[src/rtl/isk_arb_if.sv]
// Reservation bus between the MERA-400 interface-switch arbiter and its
// four masters (CPU0, CPU1, spare slot, I/O bus). Bit i of every vector
// belongs to master i.
//
// Handshake: zg[i] is a level request, held high for as long as master i
// needs the bus; zw[i] is the grant. A grant stays up while zg[i] stays
// high (unless the hold watchdog revokes it); dropping zg[i] is the release.
// zz[i] tells master i that somebody else owns the bus.
interface isk_arb_if;
    logic [1:4] zg;
    logic [1:4] zw;
    logic [1:4] zz;
    logic [0:1] owner;
    logic       busy;
    logic       timeout_err;
    logic [1:0] dbg_state;

    // Requester side: drives requests, observes grants and status.
    modport master (
        output zg,
        input  zw, zz, owner, busy, timeout_err, dbg_state
    );

    // Arbiter side.
    modport slave (
        input  zg,
        output zw, zz, owner, busy, timeout_err, dbg_state
    );
endinterface

[src/rtl/isk_arb.sv]
// Bus reservation arbiter for the MERA-400 system bus interface switch.
// Grants the bus to one master at a time, inserts a dead gap between owners
// so drivers can turn around, and optionally revokes a master that holds the
// bus for too long. All outputs are registered.
module isk_arb #(
    parameter logic        RR         = 1'b0,   // 0: fixed priority, 1: round-robin
    parameter logic [3:0]  GAP_CYCLES = 4'd1,   // idle cycles after a release
    parameter logic [15:0] TIMEOUT    = 16'd0   // max grant length, 0 = no watchdog
) (
    input  logic         clk_sys,
    input  logic         reset,
    isk_arb_if.slave     bus
);

    typedef enum logic [1:0] {
        S_IDLE  = 2'd0,
        S_GRANT = 2'd1,
        S_GAP   = 2'd2
    } state_t;

    state_t      state;
    logic [3:0]  req;        // req[k] = request of master k+1
    logic [3:0]  zw_q;
    logic [3:0]  zz_q;
    logic [1:0]  owner_q;
    logic        busy_q;
    logic        tmo_err_q;
    logic [3:0]  mask_q;     // masters revoked by the watchdog, not yet released
    logic [1:0]  rr_ptr;     // last winner, round-robin search starts after it
    logic [3:0]  gap_cnt;
    logic [15:0] hold_cnt;

    logic [3:0]  elig;
    logic        win_ok;
    logic [1:0]  win_idx;
    logic [1:0]  cand;
    logic        owner_req;
    logic        tmo_hit;

    // Internal vectors are little-endian 0..3; the bus uses master numbers 1..4.
    assign req = {bus.zg[4], bus.zg[3], bus.zg[2], bus.zg[1]};

    assign bus.zw          = {zw_q[0], zw_q[1], zw_q[2], zw_q[3]};
    assign bus.zz          = {zz_q[0], zz_q[1], zz_q[2], zz_q[3]};
    assign bus.owner       = owner_q;
    assign bus.busy        = busy_q;
    assign bus.timeout_err = tmo_err_q;
    assign bus.dbg_state   = state;

    // A master revoked by the watchdog must drop its request before it counts again.
    assign elig = req & ~mask_q;

    // The owner still wants the bus this cycle.
    assign owner_req = req[owner_q];

    // Watchdog fires on the edge where the hold counter would reach TIMEOUT.
    assign tmo_hit = (TIMEOUT != 16'd0) &&
                     (({1'b0, hold_cnt} + 17'd1) == {1'b0, TIMEOUT});

    // Winner search: fixed order 1..4, or pointer+1 .. pointer when round-robin.
    always_comb begin
        win_ok  = 1'b0;
        win_idx = 2'd0;
        cand    = 2'd0;
        for (int k = 0; k < 4; k++) begin
            cand = RR ? (rr_ptr + 2'(k + 1)) : 2'(k);
            if (!win_ok && elig[cand]) begin
                win_ok  = 1'b1;
                win_idx = cand;
            end
        end
    end

    // Arbiter FSM with all outputs, mask, pointer and counters registered.
    always_ff @(posedge clk_sys) begin
        if (reset) begin
            state     <= S_IDLE;
            zw_q      <= 4'd0;
            zz_q      <= 4'd0;
            owner_q   <= 2'd0;
            busy_q    <= 1'b0;
            tmo_err_q <= 1'b0;
            mask_q    <= 4'd0;
            rr_ptr    <= 2'd3;
            gap_cnt   <= 4'd0;
            hold_cnt  <= 16'd0;
        end else begin
            tmo_err_q <= 1'b0;
            // A low request always clears that master's mask bit.
            mask_q    <= mask_q & req;

            case (state)
                S_IDLE: begin
                    if (win_ok) begin
                        state    <= S_GRANT;
                        zw_q     <= 4'b0001 << win_idx;
                        zz_q     <= ~(4'b0001 << win_idx);
                        busy_q   <= 1'b1;
                        owner_q  <= win_idx;
                        rr_ptr   <= win_idx;
                        hold_cnt <= 16'd0;
                    end
                end

                S_GRANT: begin
                    // Other requests never preempt; only release or watchdog end a grant.
                    if (!owner_req || tmo_hit) begin
                        zw_q   <= 4'd0;
                        zz_q   <= 4'd0;
                        busy_q <= 1'b0;
                        // A release on the watchdog edge wins: no error, no mask.
                        if (owner_req) begin
                            tmo_err_q       <= 1'b1;
                            mask_q[owner_q] <= 1'b1;
                        end
                        if (GAP_CYCLES != 4'd0) begin
                            state   <= S_GAP;
                            gap_cnt <= GAP_CYCLES;
                        end else begin
                            state <= S_IDLE;
                        end
                    end else begin
                        hold_cnt <= hold_cnt + 16'd1;
                    end
                end

                S_GAP: begin
                    // Requests are ignored here and picked up again in IDLE.
                    if (gap_cnt <= 4'd1) begin
                        state   <= S_IDLE;
                        gap_cnt <= 4'd0;
                    end else begin
                        gap_cnt <= gap_cnt - 4'd1;
                    end
                end

                default: begin
                    state <= S_IDLE;
                    zw_q  <= 4'd0;
                    zz_q  <= 4'd0;
                    busy_q <= 1'b0;
                end
            endcase
        end
    end

    // Bus exclusivity: never more than one grant at a time.
    a_zw_onehot: assert property (@(posedge clk_sys) disable iff (reset) $onehot0(zw_q));

    // zz is exactly the complement of the grant while the bus is owned.
    a_zz_match: assert property (@(posedge clk_sys) disable iff (reset)
                                 (zz_q == (busy_q ? ~zw_q : 4'd0)));

endmodule

[src/flat_wrapper.sv]
// flat-port wrapper written by rule: the top's interface ports become plain ports
module isk_arb_flat 
#(
    parameter logic        RR         = 1'b0,                                       
    parameter logic [3:0]  GAP_CYCLES = 4'd1,                                 
    parameter logic [15:0] TIMEOUT    = 16'd0                                       
)
  (clk_sys, reset, bus_zg, bus_zw, bus_zz, bus_owner, bus_busy, bus_timeout_err, bus_dbg_state);
  isk_arb_if bus_i ();
  input  logic clk_sys;
  input  logic reset;
  input wire logic [$bits(bus_i.zg)-1:0] bus_zg;
  output wire logic [$bits(bus_i.zw)-1:0] bus_zw;
  output wire logic [$bits(bus_i.zz)-1:0] bus_zz;
  output wire logic [$bits(bus_i.owner)-1:0] bus_owner;
  output wire logic [$bits(bus_i.busy)-1:0] bus_busy;
  output wire logic [$bits(bus_i.timeout_err)-1:0] bus_timeout_err;
  output wire logic [$bits(bus_i.dbg_state)-1:0] bus_dbg_state;
  assign bus_i.zg = bus_zg;
  assign bus_zw = bus_i.zw;
  assign bus_zz = bus_i.zz;
  assign bus_owner = bus_i.owner;
  assign bus_busy = bus_i.busy;
  assign bus_timeout_err = bus_i.timeout_err;
  assign bus_dbg_state = bus_i.dbg_state;
  isk_arb #(.RR(RR), .GAP_CYCLES(GAP_CYCLES), .TIMEOUT(TIMEOUT)) u_core (.clk_sys(clk_sys), .reset(reset), .bus(bus_i));
endmodule
[config.mk]
export PLATFORM = ihp-sg13g2
export DESIGN_NAME = isk_arb_flat
export DESIGN_NICKNAME = d
export VERILOG_FILES = /design/src/rtl/isk_arb_if.sv /design/src/rtl/isk_arb.sv /design/src/flat_wrapper.sv
export SDC_FILE = /design/constraint.sdc
export NUM_CORES = 1
export LEC_CHECK = 0
export BUFFER_PORTS_ARGS = -buffer_cell sg13g2_buf_2
export CORE_AREA = 22 22 85 88
export DETAILED_ROUTE_END_ITERATION = 10
export DIE_AREA = 0 0 107 110
export GPL_ROUTABILITY_DRIVEN = 0
export PLACE_DENSITY = 0.72
export SETUP_SLACK_MARGIN = 0.15
export SYNTH_ARGS = -nofsm -noshare
export SYNTH_HDL_FRONTEND = slang
export SYNTH_SLANG_ARGS = --single-unit
[constraint.sdc]
create_clock -name clk_sys -period 1.99 [get_ports clk_sys]
set_input_delay 0.2985 -clock clk_sys [delete_from_list [all_inputs] [get_ports clk_sys]]
set_output_delay 0.2985 -clock clk_sys [all_outputs]
set_load 0.03 [all_outputs]
Word-level counts from Yosys, hierarchy flattened. Cells that the tools add are included.

Add/subtract/negate cells: 1. $lt $le $gt $ge: 2. Reduce and logical (&&, ||, !) cells: 12. Multiplexer cells: 24. Shift operators: 1. Equal/unequal tests: 5. Bitwise gates (word level): 5.

Operator list (count): $pmux 4 s3 (2); $mux 4 (5); $mux 2 (5); $and 4x4->4 (2); $mux 1 (8); $not 4->4 (2); $pmux 4 s2 (1); $pmux 2 s3 (1); $reduce_and 3->1 (2); $le 4x1->1 const B (1); $ne 2x1->1 const B (2); $reduce_and 2->1 (2); $shl 1x2->4 const A (1); $sub 4x1->4 const B (1); $logic_and 1x1->1 (3); $logic_not 1->1 (3); $lt 2x3->1 const B (1); $pmux 1 s3 (1); $bmux 1 s2 (1); $eq 2x1->1 const B (1); $eq 2x2->1 const B (1); $logic_not 2->1 (1); $ne 2x2->1 const B (1); $reduce_bool 2->1 (1); $not 1->1 (1).

Input port bits: 6. Logic and storage cells: 57. Bits in registers: 21. Output and inout port bits: 14.

Logic depth before layout (Yosys ltp). Gate-level depths: netlist of the first run.

Depth in word-level cells: 16. Gate-level depth with buffers: 4. Gate-level depth less buffers: 4.

Worst setup path after synthesis of the first run. OpenSTA, ideal clock, no wires.

Path type: input-to-reg. From: in bus_zg[2]. To: reg u_core.zw_q[0]. Slack: 0.806 ns. Arrival time: 1.065 ns. Setup time: 0.118 ns. Path buffers: 0. Data required time: 1.872 ns. Stages on the path: 4. Cells stage by stage: nor2b_2 > or4_1 > a221oi_1 > a21o_1.

Word-level cells in the longest chain between the ends: 12. Elaborated cells on any way between the ends: 20. Those cells by class: eq/ne (2); shift (1); mux (10); bitwise (1); reduce/logical (6).

RTL lines: start, declared (line flat_wrapper.sv:12) `input wire logic [$bits(bus_i.zg)-1:0] bus_zg;`; $and 4x4->4 (line isk_arb.sv:51) `assign elig = req & ~mask_q;`; $logic_and 1x1->1 (line isk_arb.sv:67) `if (!win_ok && elig[cand]) begin`; $mux 1 (line isk_arb.sv:67); $logic_not 1->1 (line isk_arb.sv:67); $logic_and 1x1->1 (line isk_arb.sv:67); $mux 1 (line isk_arb.sv:67); $logic_not 1->1 (line isk_arb.sv:67); $logic_and 1x1->1 (line isk_arb.sv:67); $mux 2 (line isk_arb.sv:67); $shl 1x2->4 (line isk_arb.sv:96) `zw_q <= 4'b0001 << win_idx;`; $mux 4 (line isk_arb.sv:94) `if (win_ok) begin`; $pmux 4 s3 (line isk_arb.sv:92) `case (state)`; end signal, assigned (line isk_arb.sv:96); end, declared (line isk_arb.sv:23) `logic [3:0] zw_q;`.

Parallel ways exist; a longest one is shown, timed or not. The select of a mux whose other input is x is not followed. A chain may end at the register's enable or synchronous reset.

Final worst setup path of the first run.
From: reg u_core.owner_q[0] (netlist: u_core.bus.owner[1]). To: reg u_core.zz_q[1].

Word-level cells in the longest chain between the ends: 4.

RTL lines: start, declared (line isk_arb.sv:25) `logic [1:0] owner_q;`; start signal, assigned (line isk_arb.sv:99) `owner_q <= win_idx;`; $bmux 1 s2 (line isk_arb.sv:54) `assign owner_req = req[owner_q];`; $mux 1 (implied by the code) (line isk_arb.sv:54); $ne 2x2->1 (no source line); $reduce_and 3->1 (no source line); end signal, assigned (line isk_arb.sv:97) `zz_q <= ~(4'b0001 << win_idx);`; end, declared (line isk_arb.sv:24) `logic [3:0] zz_q;`.

Every way passes these cells. The select of a mux whose other input is x is not followed.

==> results.toml, run 1 <==
[outcome]
status = "finished, final reports clean"

[cells_and_area]
diodes = 0
regArea_sq_um = 1030
multiInputGateArea_sq_um = 802
area_growth_pct = 19.1
nets = 162
drive_gt1_share_pct = 17.2
layoutNonFillerInstCount = 157
final_cell_area_sq_um = 2260
fillers = 229

[sta]
tightest_slew_ns = 0.374
finalHoldViolations = 0
drv_fanout = 0
fmax_mhz = 828
finalClockSkew_ns = 0.0108
post-route-min-period_ns = 1.21
finalSetupTns_ns = 0
setup_viol = 0
max_slew_margin_pct = 85.1
min_period_over_period_pct = 60.7
slew_violations = 0
rsz0062_at_grt = "false"

[floorplan]
dieArea_sq_um = 11800
chipHeight_um = 110
core.rowCount = 17
ios = 20
die_w_um = 107
start_util_pct = 47.0
tapCellCount = 0
coreArea_sq_um = 4040

[setup_path]
crit_type = "reg2reg"
slowest_stage = "a221oi_1"
cp_top_family = "compound AO/OA/AOI/OAI gates"
crit_chain = "mux4_1 -> nand2_2 -> a221oi_1 -> a21o_1"
worst-r2r-setup-slack_ns = 0.78
critPathRequiredTime_ns = 2.07
startpoint_type = "register"
critical_path.max_fanout = 7
path_buf_inv = 0
cp-end-kind = "register"
cp.arrival_ns = 1.29
cpPeakStageDelay_ns = 0.35

[global_route]
grt_max_degree = 9
busiest_layer = "Metal2"
use_metal2_pct = 11.5
grt.overflow.total = 0
grt_pass1_vias = 878
antenna_found_initial = 0
grt_util_metal4_pct = 0
grt_first_pass_wirelength_um = 5280
grt.metal3_usage_pct = 5.96
track_usage_pct = 4.21

[clocking]
cts_hold_buf = 0
cts_setup_buffers = 0
clock-root-buffer = "buf_2"
cts_tree = "done"
post_cts_resized = 0
clkSinkCount = 21
clk_pin_slew_ns = 0.07
cts_made_buffers = 5
ctsHtreeMaxLevel = 2
clkLatencyLatePin_ns = 0.20
cts_buffer_depth = 2

[detailed_routing]
route.vias.total = 879
drcViolationCount = 0
drt_iter0_markers = 83
wl_per_cell_um = 21.0
antenna_left = 0
drt_wl_total_um = 3300
drt_first_pass_iters = 4
routed_via_density = 5.60

[pwr]
leakage_nw = 119
peakVddDrop_mv = 1.94
p_per_area_nw_per_um2 = 388

[synthesis]
ys_warn_count = 1
syn_area_sq_um = 1900
synthTopCellsByArea = "dfrbpq_1, nor2_1, a21o_1"
synth_area_per_cell_sq_um = 17.0
ys.flop_type = "dfrbpq_1"
syn_inst = 112
synth_top_cell_by_area = "dfrbpq_1"
yosysUniqueCellTypes = 24
ys_seq_elements = 21
ys_seq_area_share_pct = 54.2
synth.top_cell.area_share_pct = 54.2

[run]
cap_violations = 0

[placed_design]
dpl_cell_area_sq_um = 2200
dp_hpwl_um = 2690
io_buffers = 18
dp.cells = 149

[worst_hold_path]
hold_path_class = "in2reg"
==> worst register-to-register path: stages, from the launching register on <==
cell	delay, ns
dfrbpq_1	0.22
mux4_1	0.25
nand2_2	0.08
a221oi_1	0.35
a21o_1	0.20
==> layout by cell type (no fill, tap or decap), types with 2 or more instances in the layout <==
cell	n
nor2_1	16
dfrbpq_1	21
nand2_1	6
nand2b_1	5
nor2b_1	6
inv_1	9
a21oi_1	5
a21o_1	9
tiehi	21
and2_1	2
nor4_1	3
nor3_1	7
nand3b_1	2
buf_2	23
a221oi_1	3
buf_1	2
nor2b_2	3
o21ai_1	7
==> layout make-up <==
class	instances	share of cell area, %
Tie cell	22	7.06
Inverter	6	1.44
Clock buffer	5	2.00
Clock inverter	3	0.722
Timing Repair Buffer	20	7.86
Multi-Input combinational cell	80	35.4
Sequential cell	21	45.5
==> worst paths after layout <==
| check | from | to | cells past startpoint |
|---|---|---|---|
| worst min-delay path | bus_zg[0] | u_core.mask_q[3] | 3 |
| worst min register to register | u_core.gap_cnt[3] | u_core.gap_cnt[3] | 2 |
| worst max-delay path | u_core.bus.owner[1] | u_core.zz_q[1] | 4 |
| worst max register to register | u_core.bus.owner[1] | u_core.zz_q[1] | 4 |
==> power by group <==
group / switching [W] / internal, W
Combinational: 0.0000734 / 0.0000443
Sequential: 0.0000129 / 0.000600
Clock: 0.0000933 / 0.0000548
==> Yosys cell counts (2+ instances only) <==
library cell	number
nand2b_1	5
a221oi_1	3
nor3_1	7
nor2_1	16
nor2b_2	3
a21oi_1	5
nand3b_1	2
nor2b_1	6
and2_1	2
dfrbpq_1	21
buf_1	3
a21o_1	9
inv_1	6
o21ai_1	7
nor4_1	3
nand2_1	6
==> kinds of logic (layout without fill, tap and decap cells) <==
logic type,count (synthesis),count (layout),synth area share (%)
other,2,22,0.764
muxes,1,1,2.01
AOI/OAI and AO/OA,25,25,14.6
DFF,21,21,54.2
and+or+nand+nor,54,54,25.6
buffers and inverters,9,34,2.87
==> metal layers <==
metal / wire length (um) / up-vias
Metal5: 0 / -
Metal2: 1870 / 391
Metal1: - / 472
Metal3: 1350 / 16
Metal4: 83 / 0
==> sequential cells by signal (all words and copies together), names as in the netlist <==
name                  count
u_core.zw_q               4
u_core.gap_cnt            4
u_core.bus.dbg_state      2
u_core.zz_q               4
u_core.bus.owner          2
u_core.bus.busy           1
u_core.mask_q             4
==> metrics by stage <==
stage | power (W) | hold WS, ns | worst slack, ns | util [%]
finish | 0.000879 | 0.249 | 0.782 | 56.0
global route | 0.000911 | 0.233 | 0.684 | 56.0
floorplan | 0.000703 | 0.257 | 0.806 | -
CTS | 0.000883 | 0.242 | 0.764 | 56.0
global placement | 0.000740 | 0.272 | 0.610 | 54.5
detailed placement | 0.000742 | 0.277 | 0.596 | 54.5
No activity file was read; power rests on OpenSTA's default activity.
==> run 2: changes to the inputs <==
==> constraint.sdc (replaced) <==
create_clock -name clk_sys -period 1.13 [get_ports clk_sys]
set_input_delay 0.1695 -clock clk_sys [delete_from_list [all_inputs] [get_ports clk_sys]]
set_output_delay 0.1695 -clock clk_sys [all_outputs]
set_load 0.03 [all_outputs]
==> run 2 against run 1 <==
Combinational power is 110% higher; critical endpoint is now u_core.zw_q[3]; cell count rose by 9.6%; wire length rose by 12%; power rose by 81%; non-clock buffer count increased by 15; largest cell class unchanged.
==> results.toml, run 2 (same netlist as run 1, synthesis figures left out) <==
[outcome]
status = "finished, final reports clean"

[clocking]
clkLatencyLatePin_ns = 0.20
ctsHtreeMaxLevel = 2
cts_made_buffers = 5
cts_hold_buf = 0
cts_tree = "done"
cts_buffer_depth = 2
clock-root-buffer = "buf_2"
clkSinkCount = 21
clk_pin_slew_ns = 0.07

[setup_path]
critPathRequiredTime_ns = 1.21
crit_type = "reg2reg"
cp-end-kind = "register"
critical_path.max_fanout = 7
startpoint = "u_core.mask_q[1]"
rr_startpoint = "u_core.mask_q[1]"
startpoint_type = "register"
cp.arrival_ns = 1.09

[sta]
rsz0062_at_grt = "true"
max_slew_margin_pct = 91.0
finalClockSkew_ns = 0.0104
drv_fanout = 0
setup_viol = 0
fmax_mhz = 992
whs_ns = 0.125
finalHoldViolations = 0
tightest_slew_ns = 0.226
min_period_over_period_pct = 89.2
slew_violations = 0
post-route-min-period_ns = 1.01

[detailed_routing]
drt_first_pass_iters = 4
drcViolationCount = 0
drt_iter0_markers = 54
antenna_left = 0
routed_via_density = 5.53
metal4_length_um = 38
wl_per_cell_um = 21.6
route.vias.total = 952
drt_wl_total_um = 3710
dr_wl_metal3_um = 1530
routedLengthmetal2_um = 2140

[global_route]
grt_max_degree = 9
grt_first_pass_wirelength_um = 5750
grt.overflow.total = 0
track_usage_pct = 4.55
antenna_found_initial = 0
grt_pass1_vias = 987

[cells_and_area]
most-common-layout-cells = "buf_2, tiehi, dfrbpq_1"
layoutNonFillerInstCount = 172
nets = 177
area_growth_pct = 28.9
layout_commonest_cell = "buf_2"
diodes = 0
final_cell_area_sq_um = 2450
drive_gt1_share_pct = 24.4

[floorplan]
die_w_um = 107
chipHeight_um = 110
tapCellCount = 0
coreArea_sq_um = 4040
dieArea_sq_um = 11800
ios = 20
start_util_pct = 47.0
core.rowCount = 17

[placed_design]
dp_hpwl_um = 2920
dp.cells = 158
dpl_cell_area_sq_um = 2270
io_buffers = 18

[run]
cap_violations = 0

[pwr]
leakage_nw = 107
peakVddDrop_mv = 3.85
p_per_area_nw_per_um2 = 650

[worst_hold_path]
min_from = "bus_zg[0]"
hold_path_class = "in2reg"
[run 2: cell count changes in the layout (fill, tap and decap cells not counted), moves of 2 or more]
cell / change
buf_2: +3
nor2_2: +2
nor4_1: -2
dfrbpq_2: +3
dfrbpq_1: -3
nand2b_1: -2
nor4_2: +2
nand2b_2: +2
buf_1: +11
nor2_1: -2
[run 2: stage by stage]
step | total power (W) | setup TNS (ns) | setup WS (ns) | utilization (%)
after floorplan | 0.00124 | 0 | 0.0467 | -
after global placement | 0.00131 | 0 | 0.0353 | 56.1
after detailed placement | 0.00132 | -0.00456 | -0.00456 | 56.1
after CTS | 0.00158 | 0 | 0.102 | 58.5
after global routing | 0.00165 | 0 | 0.0647 | 60.6
final | 0.00159 | 0 | 0.122 | 60.6
[run 2: timing repair]
action | in CTS | in global routing
setup buffers | 4 | 2
resized for setup | 2 | 13
pin swaps | 2 | 8
setup endpoints to repair | 8 | 16
[run 2: cell type report]
type / count / area (sq um)
fillers: 229 / 1590
flip-flops and latches: 21 / 1030
multi-input cells: 80 / 853
repair buffers: 35 / 308
tie cells: 22 / 160
clock buffers: 5 / 45.4
inverters: 6 / 32.7
clock inverters: 3 / 16.3
[run 2: power by group]
part / switching, W / internal, W / total [W]
sequential: 0.0000196 / 0.00106 / 0.00108
combinational: 0.000152 / 0.000101 / 0.000253
clock: 0.000165 / 0.0000965 / 0.000262
total: 0.000336 / 0.00125 / 0.00159
[run 2: final timing paths]
| check | endpoint | slack (ns) | depth (start not counted) |
|---|---|---|---|
| worst max-delay path | u_core.zw_q[3] | 0.12 | 5 |
| worst min-delay path | u_core.mask_q[3] | 0.12 | 3 |
| worst max register to register | u_core.zw_q[3] | 0.12 | 5 |
| worst min register to register | u_core.gap_cnt[3] | 0.29 | 2 |
[run 2: metal layers]
metal   global-route usage, %  share of wire (%)  vias up
Metal5                      0                  0        -
Metal4                      0                1.0        0
Metal2                   11.7                 58      438
Metal3                   7.01                 41       12
Metal1                      -                  -      502
[run 2: worst max-delay path: stages (launching register included)]
cell	delay [ns]
dfrbpq_2	0.21
nor2b_2	0.04
or4_1	0.23
a221oi_1	0.15
buf_2	0.14
a21o_1	0.11
==> run 3: changes to the inputs <==
--- a/config.mk
+++ b/config.mk
@@ -6,9 +6,9 @@
 export NUM_CORES = 1
 export LEC_CHECK = 0
 export BUFFER_PORTS_ARGS = -buffer_cell sg13g2_buf_2
-export CORE_AREA = 22 22 85 88
+export CORE_AREA = 18 18 81 84
 export DETAILED_ROUTE_END_ITERATION = 10
-export DIE_AREA = 0 0 107 110
+export DIE_AREA = 0 0 99 102
 export GPL_ROUTABILITY_DRIVEN = 0
 export PLACE_DENSITY = 0.72
 export SETUP_SLACK_MARGIN = 0.15
==> run 3 against run 2 <==
Worst setup slack lost 0.0042 ns; via count is 0.32% lower; maximum frequency fell by 0.41%; first-iteration DRC count rose by 24%.
==> results.toml, run 3 (same netlist as run 1, synthesis figures left out) <==
[floorplan]
ios = 20
start_util_pct = 47.4
dieArea_sq_um = 10100
core.rowCount = 17
coreArea_sq_um = 4010
chipHeight_um = 102
tapCellCount = 0
die_w_um = 99

[setup_path]
cp.arrival_ns = 1.09
critPathRequiredTime_ns = 1.21
crit_type = "reg2reg"
cp-end-kind = "register"
startpoint_type = "register"
critical_path.max_fanout = 7

[cells_and_area]
drive_gt1_share_pct = 21.8
layoutNonFillerInstCount = 174
area_growth_pct = 28.2
fillers = 237
diodes = 0
most-common-layout-cells = "buf_2, tiehi, dfrbpq_1"
layout_commonest_cell = "buf_2"
nets = 179
final_util_pct = 60.7

[pwr]
internal_power_w = 0.00125
leakage_nw = 104
p_per_area_nw_per_um2 = 647
power.switching_w = 0.000321
peakVddDrop_mv = 7.60
power.share.combinational_pct = 15.6
pwr-share-seq_pct = 68.4
clockPowerShare_pct = 16.1
netSwitchingFraction_pct = 20.4

[clocking]
clkLatencyLatePin_ns = 0.20
cts_hold_buf = 0
clkSinkCount = 21
ctsHtreeMaxLevel = 2
cts_made_buffers = 5
cts_buffer_depth = 2
cts_tree = "done"
clock-root-buffer = "buf_2"
clk_pin_slew_ns = 0.06

[global_route]
grt_first_pass_wirelength_um = 5620
grt.overflow.total = 0
antenna_found_initial = 0
grt_pass1_vias = 999
track_usage_pct = 5.06
grt_max_degree = 8

[sta]
finalClockSkew_ns = 0.00468
fmax_mhz = 988
setup_viol = 0
rsz0062_at_grt = "true"
drv_fanout = 0
post-route-min-period_ns = 1.01
worst_slack_ns = 0.118
tightest_slew_ns = 0.238
max_slew_margin_pct = 90.5
finalSetupTns_ns = 0
whs_ns = 0.127
slew_violations = 0
finalHoldViolations = 0
min_period_over_period_pct = 89.6

[worst_hold_path]
hold_path_class = "in2reg"

[detailed_routing]
drt_first_pass_iters = 4
drcViolationCount = 0
routed_via_density = 5.45
drt_wl_total_um = 3400
drt_iter0_markers = 67
antenna_left = 0
route.vias.total = 949
wl_per_cell_um = 19.6

[outcome]
status = "finished, final reports clean"

[placed_design]
dp_slack_ns = 0.00352
dp.cells = 158
dp_hpwl_um = 2620
io_buffers = 18

[run]
cap_violations = 0
-- run 3: worst max-delay path: stages (launching register included) --
cell and delay (ns):
dfrbpq_2 0.20, mux4_1 0.23, nand2_2 0.06, a221oi_1 0.15, buf_2 0.15, a21o_1 0.11
-- run 3: cell type report --
type                            instances  area, sq um  area share [%]
Clock buffer                            5         45.4            1.86
Inverter                                6         32.7            1.34
Multi-Input combinational cell         80          840            34.5
Timing Repair Buffer                   37          307            12.6
Sequential cell                        21         1030            42.5
Clock inverter                          3         16.3           0.671
Tie cell                               22          160            6.56
-- run 3: stage by stage --
step	area [sq um]	total power, W
finish	2430	0.00158
CTS	2360	0.00157
floorplan	2050	0.00124
detailed placement	2270	0.00132
global placement	2270	0.00131
global route	2430	0.00165
-- run 3: power by group through the flow --
stage,sequential [W],clock (W),combinational (W)
2_1_floorplan,0.00113,0,0.000104
3_3_place_gp,0.00109,0,0.000218
3_5_place_dp,0.00110,0,0.000220
4_1_cts,0.00108,0.000262,0.000228
5_1_grt,0.00108,0.000297,0.000270
6_report,0.00108,0.000253,0.000245
-- run 3: timing repair --
item,4_1_cts,5_1_grt
setup endpoints to repair,7,14
setup buffers,3,5
gates cloned,0,0
endpoints found under the hold margin,0,0
resized for setup,2,8
pin swaps,3,7
-- run 3: final timing paths --
check,startpoint,to,slack (ns),cells after the start
max,u_core.bus.owner[1],u_core.zz_q[0],0.12,5
min reg2reg,u_core.mask_q[3],u_core.mask_q[3],0.29,2
max reg2reg,u_core.bus.owner[1],u_core.zz_q[0],0.12,5
min,bus_zg[0],u_core.mask_q[3],0.13,3
-- run 3: metal layers --
metal / up-vias / wire [um] / share of wire [%] / GRT usage (%)
Metal1: 503 / - / - / -
Metal2: 421 / 1900 / 56 / 13.2
Metal3: 25 / 1400 / 41 / 7.58
Metal4: 0 / 104 / 3.1 / 0
Metal5: - / 0 / 0 / 0
